This design was run with a modified .lib file in place of the original IHP SG13G2 PDK's. Gate delays, capacitances and power were changed (see the excerpt below), so these are not the results of the original IHP SG13G2. The PDK's .lef, .gds and wire RC files are unchanged.

===== src/rtl/fft_pkg.sv =====
`default_nettype none
// ============================================================================
// Module      : fft_pkg
// Description : Shared FFT reorder definitions: FSM state encoding, frame
//               length derivation and a width-generic bit reversal helper.
// Revision    : 1.0 - initial release
// ============================================================================
package fft_pkg;

    typedef logic [1:0] state_t;

    localparam state_t ST_IDLE   = 2'd0;
    localparam state_t ST_FILL   = 2'd1;
    localparam state_t ST_STREAM = 2'd2;

    // Last counter value of a frame of 2**addr_w samples.
    function automatic int unsigned frame_max(input int unsigned addr_w);
        return (32'd1 << addr_w) - 32'd1;
    endfunction

    function automatic logic [31:0] bitrev(input logic [31:0] value,
                                           input int unsigned width);
        logic [31:0] result;
        result = '0;
        for (int unsigned i = 0; i < width && i < 32; i++) begin
            result[5'(width - 1 - i)] = value[5'(i)];
        end
        return result;
    endfunction

endpackage : fft_pkg
`default_nettype wire


===== src/rtl/bitrev_addr.sv =====
`default_nettype none
// ============================================================================
// Module      : bitrev_addr
// Description : Combinational width-generic bit reverser for reorder buffers.
// Revision    : 1.0 - initial release
// ============================================================================
module bitrev_addr #(
    parameter int WIDTH = 6
) (
    input  logic [WIDTH-1:0] addr_in,
    output logic [WIDTH-1:0] addr_out
);

    for (genvar i = 0; i < WIDTH; i++) begin : g_rev
        assign addr_out[i] = addr_in[WIDTH-1-i];
    end

endmodule : bitrev_addr
`default_nettype wire


===== src/rtl/bitrev_reader.sv =====
`default_nettype none
// ============================================================================
// Module      : bitrev_reader
// Description : Bit-reversed read address generator for the biplex FFT
//               reorder buffer, one frame behind the natural-order writer.
//               Define BITREV_READER_PINGPONG_EN for a bank bit on rd_addr.
// Revision    : 1.0 - initial release
// ============================================================================
module bitrev_reader
    import fft_pkg::*;
#(
    parameter int ADDR_W = 6
) (
    input  logic              clk,
    input  logic              rst,
    input  logic              en,
    input  logic              sync_in,
`ifdef BITREV_READER_PINGPONG_EN
    output logic [ADDR_W:0]   rd_addr,
`else
    output logic [ADDR_W-1:0] rd_addr,
`endif
    output logic              rd_valid,
    output logic              sync_out,
    output logic              frame_err
);

`ifdef BITREV_READER_PINGPONG_EN
    localparam int RD_W = ADDR_W + 1;
`else
    localparam int RD_W = ADDR_W;
`endif
    localparam logic [ADDR_W-1:0] CNT_MAX = ADDR_W'(frame_max(ADDR_W));

    state_t            state_q, state_d;
    logic [ADDR_W-1:0] cnt_q, cnt_d;
    logic [ADDR_W-1:0] cnt_rev;
    logic [RD_W-1:0]   rd_addr_q, rd_addr_d;
    logic              rd_valid_q, rd_valid_d;
    logic              sync_out_q, sync_out_d;
    logic              frame_err_q, frame_err_d;
    logic              resync;
`ifdef BITREV_READER_PINGPONG_EN
    logic              bank_q, bank_d;
`endif

    bitrev_addr #(
        .WIDTH    (ADDR_W)
    ) u_bitrev_addr (
        .addr_in  (cnt_q),
        .addr_out (cnt_rev)
    );

    always_comb begin
        state_d     = state_q;
        cnt_d       = cnt_q;
        rd_addr_d   = rd_addr_q;
        rd_valid_d  = 1'b0;
        sync_out_d  = 1'b0;
        frame_err_d = frame_err_q;
`ifdef BITREV_READER_PINGPONG_EN
        bank_d      = bank_q;
`endif
        // A frame start seen anywhere but count 0 means the writer moved on
        // without us; the sync sample itself becomes sample 0 of a new fill.
        resync = en && sync_in && (state_q != ST_IDLE) && (cnt_q != '0);

        if (resync) begin
            frame_err_d = 1'b1;
            cnt_d       = ADDR_W'(1);
            state_d     = ST_FILL;
`ifdef BITREV_READER_PINGPONG_EN
            bank_d      = 1'b0;
`endif
        end else if (en) begin
            case (state_q)
                ST_IDLE: begin
                    if (sync_in) begin
                        cnt_d   = ADDR_W'(1);
                        state_d = ST_FILL;
                    end
                end
                ST_FILL: begin
                    cnt_d = cnt_q + ADDR_W'(1);
                    if (cnt_q == CNT_MAX) begin
                        state_d = ST_STREAM;
                    end
                end
                ST_STREAM: begin
`ifdef BITREV_READER_PINGPONG_EN
                    rd_addr_d = {bank_q, cnt_rev};
                    if (cnt_q == CNT_MAX) begin
                        bank_d = ~bank_q;
                    end
`else
                    rd_addr_d = cnt_rev;
`endif
                    rd_valid_d = 1'b1;
                    sync_out_d = (cnt_q == '0);
                    cnt_d      = cnt_q + ADDR_W'(1);
                end
                default: begin
                    state_d = ST_IDLE;
                    cnt_d   = '0;
                end
            endcase
        end
    end

    always_ff @(posedge clk) begin
        if (!rst) begin
            state_q     <= ST_IDLE;
            cnt_q       <= '0;
            rd_addr_q   <= '0;
            rd_valid_q  <= 1'b0;
            sync_out_q  <= 1'b0;
            frame_err_q <= 1'b0;
`ifdef BITREV_READER_PINGPONG_EN
            bank_q      <= 1'b0;
`endif
        end else begin
            state_q     <= state_d;
            cnt_q       <= cnt_d;
            rd_addr_q   <= rd_addr_d;
            rd_valid_q  <= rd_valid_d;
            sync_out_q  <= sync_out_d;
            frame_err_q <= frame_err_d;
`ifdef BITREV_READER_PINGPONG_EN
            bank_q      <= bank_d;
`endif
        end
    end

    assign rd_addr   = rd_addr_q;
    assign rd_valid  = rd_valid_q;
    assign sync_out  = sync_out_q;
    assign frame_err = frame_err_q;

endmodule : bitrev_reader
`default_nettype wire


===== config.mk =====
export PLATFORM = ihp-sg13g2
export DESIGN_NAME = bitrev_reader
export DESIGN_NICKNAME = d
export VERILOG_FILES = /design/src/rtl/fft_pkg.sv /design/src/rtl/bitrev_addr.sv /design/src/rtl/bitrev_reader.sv
export SDC_FILE = /design/constraint.sdc
export NUM_CORES = 1
export LEC_CHECK = 0
export BUFFER_PORTS_ARGS = -buffer_cell sg13g2_buf_2
export CELL_PAD_IN_SITES_DETAIL_PLACEMENT = 0
export CELL_PAD_IN_SITES_GLOBAL_PLACEMENT = 1
export CORE_MARGIN = 25
export CORE_UTILIZATION = 40
export CTS_BUF_LIST = sg13g2_buf_8
export DETAILED_ROUTE_END_ITERATION = 8
export LIB_FILES = /design/modified/sg13g2_stdcell_typ_1p20V_25C.lib
export PLACE_DENSITY_LB_ADDON = 0.05
export RECOVER_POWER = 25
export SYNTH_ARGS = -nofsm -noshare
export SYNTH_HDL_FRONTEND = slang
export SYNTH_SLANG_ARGS = --single-unit

===== constraint.sdc =====
create_clock -name clk -period 1.05 [get_ports clk]
set_input_delay 0 -clock clk [delete_from_list [all_inputs] [get_ports clk]]
set_output_delay 0 -clock clk [all_outputs]
set_load 0.01 [all_outputs]

===== ihp-sg13g2_excerpts/config.mk =====
# Excerpt of ihp-sg13g2/config.mk
# A value set with ?= is a default, which the design's own settings replace.
export DONT_USE_CELLS += \
sg13g2_lgcp_1 \
sg13g2_sighold \
sg13g2_slgcp_1 \
sg13g2_dfrbp_2
export IO_PLACER_V ?= Metal2
export IO_PLACER_H ?= Metal3
export CORE_MARGIN ?= 17.5
export PLACE_DENSITY ?= 0.65
export MIN_ROUTING_LAYER    ?= Metal2
export MAX_ROUTING_LAYER    ?= Metal5

===== ihp-sg13g2_excerpts/tech.lef =====
# Excerpt of ihp-sg13g2/lef/sg13g2_tech.lef
LAYER Metal1
  TYPE ROUTING ;
  DIRECTION HORIZONTAL ;
  PITCH 0.42 ;
  WIDTH 0.16 ;
END Metal1
LAYER Metal2
  TYPE ROUTING ;
  DIRECTION VERTICAL ;
  PITCH 0.48 ;
  WIDTH 0.20 ;
END Metal2
LAYER Metal3
  TYPE ROUTING ;
  DIRECTION HORIZONTAL ;
  PITCH 0.42 ;
  WIDTH 0.20 ;
END Metal3
LAYER Metal4
  TYPE ROUTING ;
  DIRECTION VERTICAL ;
  PITCH 0.48 ;
  WIDTH 0.20 ;
END Metal4
LAYER Metal5
  TYPE ROUTING ;
  DIRECTION HORIZONTAL ;
  PITCH 0.42 ;
  WIDTH 0.20 ;
END Metal5
# Excerpt of ihp-sg13g2/lef/sg13g2_stdcell.lef
SITE CoreSite
  CLASS CORE ;
  SIZE 0.48 BY 3.78 ;
END CoreSite

===== ihp-sg13g2_excerpts/setRC.tcl =====
# Excerpt of ihp-sg13g2/setRC.tcl
# Resistance in kohm and capacitance in pF, per um of wire. Final timing uses extracted values instead.
set_layer_rc -layer Metal2 -resistance 2.53519E-03 -capacitance 1.69121E-04
set_layer_rc -layer Metal3 -resistance 1.54329E-03 -capacitance 1.82832E-04
set_layer_rc -layer Metal4 -resistance 6.31424E-04 -capacitance 1.66454E-04
set_layer_rc -layer Metal5 -resistance 6.84051E-04 -capacitance 8.57431E-05
set_wire_rc -signal -resistance 2.07259E-03 -capacitance 1.73072E-04
set_wire_rc -clock -resistance 2.48603E-03 -capacitance 1.44812E-04

===== ihp-sg13g2_excerpts/modified/cells.lib =====
/* modified .lib: these are not the original PDK's values */
/* An excerpt, not the whole library; the values are the modified ones that the flow read. Cells:
   for some kinds of gate, the type with the most instances after synthesis. It also covers part of
   the worst setup path after layout. Delay tables are given for some arcs of that path, cut to the
   rows and columns near its slews and loads. Of an arc's conditions, only those that set its delay
   on the path are kept. Further tables are examples, with their first few index points only. Other
   cells, attributes and tables are omitted. */
/* /design/modified/sg13g2_stdcell_typ_1p20V_25C.lib (modified) */
library (sg13g2_stdcell_typ_1p20V_25C) {
  delay_model : table_lookup;
  capacitive_load_unit (1,pf);
  leakage_power_unit : "1pW";
  time_unit : "1ns";
  voltage_unit : "1V";
  nom_voltage : 1.2;
  power_lut_template (POWER_7x7ds1) {
    variable_1 : input_transition_time;
    variable_2 : total_output_net_capacitance;
  }
  lu_table_template (TIMING_DELAY_7x7ds1) {
    variable_1 : input_net_transition;
    variable_2 : total_output_net_capacitance;
  }
  power_lut_template (passive_POWER_7x1ds1) {
    variable_1 : input_transition_time;
  }
  cell (sg13g2_a21o_1) {
    area : 12.7008;
    pin (X) {
      direction : "output";
      function : "((A1*A2)+B1)";
      timing () {
        related_pin : "A1";
        timing_sense : positive_unate;
        timing_type : combinational;
        when : "!B1";
        cell_fall (TIMING_DELAY_7x7ds1) {
          index_1 ("0.0186, 0.0966");
          index_2 ("0.001, 0.0234");
          values ( \
            "0.0892704, 0.151", \
            "0.118257, 0.180643" \
          );
        }
      }
      timing () {
        related_pin : "A2";
        timing_sense : positive_unate;
        timing_type : combinational;
        when : "!B1";
        cell_fall (TIMING_DELAY_7x7ds1) {
          index_1 ("0.0186, 0.0966, 0.174");
          index_2 ("0.001, 0.0234");
          values ( \
            "0.0975364, 0.160082", \
            "0.12785, 0.191034", \
            "0.148946, 0.213465" \
          );
        }
      }
    }
    pin (A1) {
      direction : "input";
      capacitance : 0.00203818;
    }
    pin (A2) {
      direction : "input";
      capacitance : 0.00210551;
    }
    pin (B1) {
      direction : "input";
      capacitance : 0.00197372;
    }
  }
  cell (sg13g2_a21oi_2) {
    area : 14.5152;
    cell_leakage_power : 453.313;
    pin (Y) {
      direction : "output";
      function : "!((A1*A2)+B1)";
    }
    pin (A1) {
      direction : "input";
      capacitance : 0.00435978;
    }
    pin (A2) {
      direction : "input";
      capacitance : 0.00456021;
    }
    pin (B1) {
      direction : "input";
      capacitance : 0.00423008;
    }
  }
  cell (sg13g2_and2_1) {
    area : 9.072;
    cell_leakage_power : 198.158;
    pin (X) {
      direction : "output";
      function : "(A*B)";
      timing () {
        related_pin : "A";
        timing_sense : positive_unate;
        timing_type : combinational;
        cell_rise (TIMING_DELAY_7x7ds1) {
          index_1 ("0.0186, 0.0966, 0.174");
          index_2 ("0.001, 0.0234, 0.039");
          values ( \
            "0.0835348, 0.170203, 0.225269", \
            "0.124094, 0.211989, 0.266959", \
            "0.15071, 0.239646, 0.2949" \
          );
        }
      }
      internal_power () {
        related_pin : "B";
        rise_power (POWER_7x7ds1) {
          index_1 ("0.0186, 0.0966");
          index_2 ("0.001, 0.0234");
          values ( \
            "0.00524454, 0.00551466", \
            "0.00507908, 0.00532089" \
          );
        }
      }
    }
    pin (A) {
      direction : "input";
      capacitance : 0.00254256;
    }
    pin (B) {
      direction : "input";
      capacitance : 0.00253612;
    }
  }
  cell (sg13g2_buf_1) {
    area : 7.2576;
    cell_leakage_power : 155.547;
    pin (X) {
      direction : "output";
      function : "A";
      timing () {
        related_pin : "A";
        timing_sense : positive_unate;
        timing_type : combinational;
        cell_fall (TIMING_DELAY_7x7ds1) {
          index_1 ("0.0186, 0.0966");
          index_2 ("0.001, 0.0234, 0.039");
          values ( \
            "0.0416317, 0.0852339, 0.112791", \
            "0.0675302, 0.112287, 0.139897" \
          );
        }
      }
    }
    pin (A) {
      direction : "input";
      capacitance : 0.00217285;
    }
  }
  cell (sg13g2_dfrbpq_1) {
    area : 48.9888;
    cell_leakage_power : 903.613;
    pin (Q) {
      direction : "output";
      function : "IQ";
    }
    pin (CLK) {
      direction : "input";
      capacitance : 0.00196647;
      internal_power () {
        rise_power (passive_POWER_7x1ds1) {
          index_1 ("0.0186, 0.0966");
          values ( \
            "0.00916884, 0.00884821" \
          );
        }
      }
    }
    pin (D) {
      direction : "input";
      capacitance : 0.00100793;
    }
    pin (RESET_B) {
      direction : "input";
      capacitance : 0.00361153;
    }
    ff (IQ,IQN) {
      clear : "RESET_B'";
      clocked_on : "CLK";
      next_state : "D";
    }
  }
  cell (sg13g2_dfrbpq_2) {
    area : 50.8032;
    pin (Q) {
      direction : "output";
      function : "IQ";
      timing () {
        related_pin : "CLK";
        timing_sense : non_unate;
        timing_type : rising_edge;
        cell_rise (TIMING_DELAY_7x7ds1) {
          index_1 ("0.0186, 0.0966");
          index_2 ("0.001, 0.0468");
          values ( \
            "0.182552, 0.260777", \
            "0.223481, 0.301696" \
          );
        }
      }
    }
    pin (CLK) {
      direction : "input";
      capacitance : 0.00197313;
    }
    pin (D) {
      direction : "input";
      capacitance : 0.00101053;
    }
    pin (RESET_B) {
      direction : "input";
      capacitance : 0.00364281;
    }
    ff (IQ,IQN) {
      clear : "RESET_B'";
      clocked_on : "CLK";
      next_state : "D";
    }
  }
  cell (sg13g2_inv_1) {
    area : 5.4432;
    cell_leakage_power : 103.325;
    pin (Y) {
      direction : "output";
      function : "!(A)";
      timing () {
        related_pin : "A";
        timing_sense : negative_unate;
        timing_type : combinational;
        cell_rise (TIMING_DELAY_7x7ds1) {
          index_1 ("0.0186, 0.0966");
          index_2 ("0.001, 0.0234, 0.039");
          values ( \
            "0.0178913, 0.0738603, 0.111479", \
            "0.0346551, 0.11082, 0.149938" \
          );
        }
      }
    }
    pin (A) {
      direction : "input";
      capacitance : 0.00246601;
    }
  }
  cell (sg13g2_mux2_1) {
    area : 18.144;
    cell_leakage_power : 376.899;
    pin (X) {
      direction : "output";
      function : "(!S*A0)+(S*A1)";
      timing () {
        related_pin : "A0";
        timing_sense : positive_unate;
        timing_type : combinational;
        cell_rise (TIMING_DELAY_7x7ds1) {
          index_1 ("0.0186, 0.0966, 0.174");
          index_2 ("0.001, 0.0234, 0.039");
          values ( \
            "0.106535, 0.201764, 0.261622", \
            "0.154424, 0.250102, 0.31009", \
            "0.187012, 0.283894, 0.344075" \
          );
        }
      }
      internal_power () {
        related_pin : "S";
        rise_power (POWER_7x7ds1) {
          index_1 ("0.0186, 0.0966, 0.174");
          index_2 ("0.001, 0.0234");
          values ( \
            "0.00499222, 0.00520155", \
            "0.00494199, 0.0051407", \
            "0.00492483, 0.0050846" \
          );
        }
      }
    }
    pin (A0) {
      direction : "input";
      capacitance : 0.00278055;
    }
    pin (A1) {
      direction : "input";
      capacitance : 0.00288461;
    }
    pin (S) {
      direction : "input";
      capacitance : 0.00505031;
    }
  }
  cell (sg13g2_nand2_1) {
    area : 7.2576;
    cell_leakage_power : 112.931;
    pin (Y) {
      direction : "output";
      function : "!(A*B)";
    }
    pin (A) {
      direction : "input";
      capacitance : 0.00259734;
    }
    pin (B) {
      direction : "input";
      capacitance : 0.00268031;
    }
  }
  cell (sg13g2_nand4_1) {
    area : 10.8864;
    pin (Y) {
      direction : "output";
      function : "!(A*B*C*D)";
      timing () {
        related_pin : "D";
        timing_sense : negative_unate;
        timing_type : combinational;
        cell_fall (TIMING_DELAY_7x7ds1) {
          index_1 ("0.0186, 0.0966");
          index_2 ("0.001, 0.0234, 0.039");
          values ( \
            "0.110332, 0.346984, 0.509974", \
            "0.144696, 0.38568, 0.54915" \
          );
        }
      }
    }
    pin (A) {
      direction : "input";
      capacitance : 0.00258393;
    }
    pin (B) {
      direction : "input";
      capacitance : 0.00270931;
    }
    pin (C) {
      direction : "input";
      capacitance : 0.00272616;
    }
    pin (D) {
      direction : "input";
      capacitance : 0.00269941;
    }
  }
  cell (sg13g2_nor2_1) {
    area : 7.2576;
    cell_leakage_power : 174.969;
    pin (Y) {
      direction : "output";
      function : "!(A+B)";
      timing () {
        related_pin : "A";
        timing_sense : negative_unate;
        timing_type : combinational;
        cell_rise (TIMING_DELAY_7x7ds1) {
          index_1 ("0.0186, 0.0966");
          index_2 ("0.001, 0.0234");
          values ( \
            "0.0318804, 0.131417", \
            "0.0498641, 0.15507" \
          );
        }
      }
    }
    pin (A) {
      direction : "input";
      capacitance : 0.00307109;
    }
    pin (B) {
      direction : "input";
      capacitance : 0.00294825;
    }
  }
  cell (sg13g2_o21ai_1) {
    area : 9.072;
    cell_leakage_power : 187.427;
    pin (Y) {
      direction : "output";
      function : "!((A1+A2)*B1)";
      timing () {
        related_pin : "A1";
        timing_sense : negative_unate;
        timing_type : combinational;
        cell_rise (TIMING_DELAY_7x7ds1) {
          index_1 ("0.0186, 0.0966, 0.174");
          index_2 ("0.001, 0.0234, 0.039");
          values ( \
            "0.0574837, 0.192319, 0.284646", \
            "0.0819995, 0.220188, 0.312758", \
            "0.0979402, 0.244038, 0.336947" \
          );
        }
      }
    }
    pin (A1) {
      direction : "input";
      capacitance : 0.00306811;
    }
    pin (A2) {
      direction : "input";
      capacitance : 0.00303995;
    }
    pin (B1) {
      direction : "input";
      capacitance : 0.00292076;
    }
  }
  cell (sg13g2_or3_1) {
    area : 12.7008;
    cell_leakage_power : 160.938;
    pin (X) {
      direction : "output";
      function : "(A+B+C)";
      timing () {
        related_pin : "B";
        timing_sense : positive_unate;
        timing_type : combinational;
        cell_fall (TIMING_DELAY_7x7ds1) {
          index_1 ("0.0966, 0.174");
          index_2 ("0.001, 0.0234");
          values ( \
            "0.21253, 0.314877", \
            "0.24095, 0.345448" \
          );
        }
      }
    }
    pin (A) {
      direction : "input";
      capacitance : 0.00204944;
    }
    pin (B) {
      direction : "input";
      capacitance : 0.00199683;
    }
    pin (C) {
      direction : "input";
      capacitance : 0.00189843;
    }
  }
  cell (sg13g2_tiehi) {
    area : 7.2576;
    cell_leakage_power : 121.939;
    pin (L_HI) {
      direction : "output";
      function : "1";
    }
  }
  cell (sg13g2_xnor2_1) {
    area : 14.5152;
    cell_leakage_power : 260.988;
    pin (Y) {
      direction : "output";
      function : "!(A^B)";
      timing () {
        related_pin : "A";
        timing_sense : non_unate;
        timing_type : combinational;
        cell_rise (TIMING_DELAY_7x7ds1) {
          index_1 ("0.0186, 0.0966");
          index_2 ("0.001, 0.0234, 0.039");
          values ( \
            "0.0636434, 0.218106, 0.323326", \
            "0.0958672, 0.255742, 0.361388" \
          );
        }
      }
    }
    pin (A) {
      direction : "input";
      capacitance : 0.00427256;
    }
    pin (B) {
      direction : "input";
      capacitance : 0.00386712;
    }
  }
}

# results with the modified .lib
# Yosys cells after proc, flatten, opt, wreduce, memory -nomap -nowiden
# Cells that the tools add are included.
# word_totals
ff_bits	17
in_bits	4
elab_cells	48
# classes
n_addsub	1
n_eq_ne	8
n_mux	10
bitwise_logic	4
n_reduce_logical	17
# ops
op	n
$pmux W6 S2	1
$reduce_and A4 Y1	2
$add A6 B1 Y6 const B	1
$eq A6 B6 Y1 const B	1
$logic_not A6 Y1	1
$mux W6	1
$ne A2 B2 Y1 const B	3
$ne A3 B3 Y1 const B	2
$pmux W2 S3	1
$reduce_bool A6 Y1	1
$mux W1	5
$mux W2	2
$not A1 Y1	4
$reduce_and A2 Y1	2
$reduce_bool A2 Y1	2
$reduce_or A2 Y1	2
$reduce_or A4 Y1	1
$logic_and A1 B1 Y1	3
$reduce_and A3 Y1	1
$reduce_or A3 Y1	1
$eq A2 B1 Y1 const B	1
$eq A2 B2 Y1 const B	1
$logic_not A2 Y1	1

# Logic depth before layout (Yosys ltp)
# depth
word_depth	5
ltp_mapped	5
ltp_nobuf	4

# Hierarchy
# From an unflattened synthesis, not the netlist that was laid out.
# hier_totals
hier_cells	110
area_unflattened_um2	1752.6
# by_module_without_submodules
mod	instances	cells_each	area_per_inst_um2	seq_area_each_um2
bitrev_reader	1	104	1709.1	832.8
bitrev_addr	1	6	43.5	0.0

# Least setup slack after synthesis
# OpenSTA, ideal clock, no wires.
# synth_path
kind	reg2reg
start	reg cnt_q[0]
end	reg cnt_q[5]
setup_ns	0.134
arrival_time_ns	0.970
setup_slack_ns	-0.055
stages_incl_launch_ff	5
path_buffers	0
cell_sequence	dfrbpq_1 -> nand4_1 -> or3_1 -> or3_1 -> a21oi_2
# synth_via
elab_chain_len	3
# synth_rtl
item	line_no	source
start, declared	bitrev_reader.sv:36	logic [ADDR_W-1:0] cnt_q, cnt_d;
start signal, assigned	bitrev_reader.sv:123	cnt_q <= cnt_d;
parallel branches: the longest is 3 deep, another holds $add A6 B1 Y6	--	
# Parallel ways; which one is timed is not known.
# A chain may end at the register's enable or synchronous reset.

# Worst setup path in the final report
# layout_path
start	reg cnt_q[0]
end	reg state_q[0]
# layout_via
elab_chain_len	4
# layout_rtl
item	line_no	source
$reduce_bool A6 Y1	bitrev_reader.sv:66	resync = en && sync_in && (state_q != ST_IDLE) && (cnt_q != '0);
$logic_and A1 B1 Y1	bitrev_reader.sv:66	
$ne A3 B3 Y1 (no line), or another cell as far along	--	
$reduce_and A4 Y1 (no line)	--	
end signal, assigned	bitrev_reader.sv:122	state_q <= state_d;
end, declared	bitrev_reader.sv:35	state_t state_q, state_d;
# Several ways; a longest one is shown, not always the timed one.

# Use of the excerpt's cells after synthesis
# synth_cell_usage
cell_type	n	area_um2
dfrbpq_1	17	832.8
and2_1	16	145.2
nor2_1	9	65.3
nand2_1	7	50.8
mux2_1	6	108.9
inv_1	6	32.7
o21ai_1	5	45.4
xnor2_1	3	43.5
a21oi_2	2	29.0
a21o_1	2	25.4
or3_1	2	25.4
buf_1	2	14.5
nand4_1	1	10.9
tiehi	1	7.3
types not in the excerpt (12)	25	261.2
all cells	104	1698.2

# Slew, load and delay along the final worst setup path
# Loads are pin plus wire capacitance. Wire resistance can move a delay away from a plain table lookup.
# layout_path_start
kind	reg2reg
launch_clk_at_ns	0.1057
# layout_arcs
cell_type	pins	edges	input_wire_delay_ns	in_slew_ns	load_cap_pF	cell_delay_ns	t_out_ns
dfrbpq_2	CLK->Q	rise->rise	0.0000	0.0186	0.0111	0.1998	0.3056
nand4_1	D->Y	rise->fall	0.0002	0.0399	0.0056	0.1688	0.4745
or3_1	B->X	fall->fall	0.0000	0.1360	0.0129	0.2817	0.7562
buf_1	A->X	fall->fall	0.0002	0.0870	0.0086	0.0794	0.8358
a21o_1	A1->X	fall->fall	0.0000	0.0292	0.0049	0.1040	0.9398
a21o_1	A2->X	fall->fall	0.0000	0.0312	0.0026	0.1070	1.0468
# layout_capture
arrival_time_ns	1.0469
required_time_ns	1.0302
setup_slack_ns	-0.0167

# results with the modified .lib
==> results_dict.tcl <==
set metrics [dict create \
    status "finished with violations" \
    violations "negative setup slack" \
    fin_ws_ps -16.7 \
    cp-startpoint "cnt_q[0]$_SDFFE_PN0P_" \
    holdCritStartpoint "rst" \
    netlist_instances 104 \
    vias 815 \
    metal3_length_microns 1350 \
    drv_fanout 0 \
    startpoint_type "register" \
    firstDrtPassIters 3 \
    cp-end-kind "register" \
    critical_path_required_ps 1030 \
    tap_cells 0 \
    dp_cells 152 \
    die_area_sq_um 13300 \
    n_antenna_cell 0 \
    overflow 0 \
    fp.dieW_microns 115 \
    ys_ff_latch 17 \
    syn_avg_cell_area_sq_um 16.3 \
    port_buffers 12 \
    wl_metal2_microns 1720 \
    grt_pass1_wl_microns 5170 \
    ios 13 \
    slew_violations 0 \
    fp-row-count 16 \
    coreArea_sq_um 3890 \
    period_needed_ps 1070 \
    hpwl_microns 2470 \
    area_growth_pct 33.9 \
    hold_ws_ps 150 \
    setup_viol 3 \
    wl_per_cell_microns 18.8 \
    hold_class "in -> reg" \
    drtAntennaViolNets 0 \
    yosysSeqAreaShare_pct 49.0 \
    nets 169 \
    synthTopCellsByArea "dfrbpq_1 (49%), and2_1 (8.5%), mux2_1 (6.4%)" \
    power_density_nw_per_um2 611 \
    yosysTopAreaCell "dfrbpq_1" \
    final_layout_size_suffix_gt1_share_pct 14.5 \
    wl_metal4_microns 60 \
    p_leak_nw 215 \
    clock.fmax_ghz 0.937 \
    cts_tree "built" \
    viasPerCell 4.91 \
    crit_arrival_ps 1050 \
    rsz0062_at_grt "yes" \
    hold_viol 0 \
    finClkSkew_ps 1.65 \
    grt_max_degree 9 \
    cts-root-buf "buf_8" \
    final_common_cell "buf_1" \
    cts_htree_levels 2 \
    yosysUniqueCellTypes 26 \
    grt_pass1_vias 893 \
    worstMarginPinSlew_ps 174 \
    drt_wl_total_microns 3130 \
    syn-cell-area_sq_um 1700 \
    clk_pin_slew_ps 20 \
    clock_path_buffers 2 \
    globalplace.congestion 0.448 \
    synth_top_area_share_pct 49.0 \
    clock_latency_ps 110 \
    final_cell_mix "buf_1 (29), tiehi (17), and2_1 (16)" \
    die_h_microns 115 \
    maxSlewHeadroom_pct 93.1 \
    grtUsageTotal_pct 3.70 \
    r2r_start "cnt_q[0]$_SDFFE_PN0P_" \
    peakVddDrop_uv 4860 \
    yosysWarnings 1 \
    drc 0 \
    worstSetupPathType "reg -> reg" \
    antenna_found_initial 0 \
    period_share_pct 102 \
    initial_core_util_pct 43.7 \
    cp_max_fo 3 \
    cts_buffers 5 \
    drt_iter0_markers 41 \
    cts_sinks 17 \
    fin_cells 166 \
    drv_cap 0 \
]
-- sequential cells by signal, summed over array words and instances (netlist names) --
register   cells
rd_valid       1
state_q        2
frame_err      1
sync_out       1
cnt_q          6
rd_addr        6
-- kinds of logic (layout without fill, tap and decap cells) --
family                    count (synthesis)  after routing  share of synthesized area [%]
DFF                                      17             17                           49.0
xor gates and xnor gates                  4              4                           3.42
buffers and inverters                     9             55                           3.63
muxes                                     6              6                           6.41
other                                     1             17                          0.427
and+or+nand+nor                          52             52                           27.1
AOI/OAI and AO/OA                        15             15                           9.93
-- per-layer routing --
layer   vias to the layer above  global-route usage [%]  share of wire (%)
Metal1                      471                       -                  -
Metal2                      334                    8.96                 55
Metal3                       10                    6.16                 43
Metal4                        0                       0                1.9
Metal5                        -                       0                  0
-- what timing repair did --
action	in CTS	in global routing
hold buffers	0	0
setup endpoints to repair	4	13
pin swaps	2	4
resized for setup	1	3
setup buffers	5	1
-- critical path: stages, from the launching register on --
cell,delay [ps]
dfrbpq_2,200
nand4_1,170
or3_1,280
buf_1,80
a21o_1,100
a21o_1,110
-- path summary, 6_finish.rpt --
check / to / slack [ps] / cells past startpoint
worst max-delay path: state_q[0]$_SDFFE_PN0P_ / -20 / 5
worst max register to register: state_q[0]$_SDFFE_PN0P_ / -20 / 5
worst min register to register: frame_err$_SDFFE_PN0P_ / 320 / 2
worst min-delay path: frame_err$_SDFFE_PN0P_ / 150 / 4
-- cells in the mapped netlist --
master / count
a21o_1: 2
dfrbpq_1: 17
o21ai_1: 5
buf_4: 1
nor2b_1: 3
xor2_1: 1
nor3_1: 4
and3_1: 1
a21oi_1: 2
nand3b_1: 1
nor2_1: 9
nor4_1: 1
tiehi: 1
buf_1: 2
inv_1: 6
nand2_1: 7
a22oi_1: 2
mux2_1: 6
nand3_1: 3
a221oi_1: 2
and2_1: 16
xnor2_1: 3
or3_1: 2
nand2b_1: 4
nand4_1: 1
a21oi_2: 2
-- power by group --
group,switching (mW),internal (mW),total (mW)
Combinational,0.103,0.0628,0.166
Sequential,0.0166,0.759,0.776
Clock,0.161,0.288,0.448
-- stage by stage --
stage | setup TNS [ps] | instance area, sq um | power, mW | setup slack (ps) | util [%]
final | -31.8 | 2270 | 1.39 | -16.7 | 58.4
after global routing | -830 | 2270 | 1.45 | -87.4 | 58.4
after CTS | -7.92 | 2260 | 1.40 | -4.47 | 58.0
after detailed placement | -46.8 | 2080 | 0.937 | -28.6 | 53.5
after global placement | -13.0 | 2080 | 0.937 | -7.02 | 53.5
after floorplan | -31.2 | 1820 | 0.871 | -31.2 | -
-- final cells by class --
cell class	count	area (sq um)
fill	233	1620
inverter	6	32.7
multi-input combinational	77	813
tie	17	123
sequential	17	836
clock buffer	5	118
timing repair buffer	41	334
clock inverter	3	16.3
Power figures use the tool's default switching activity.
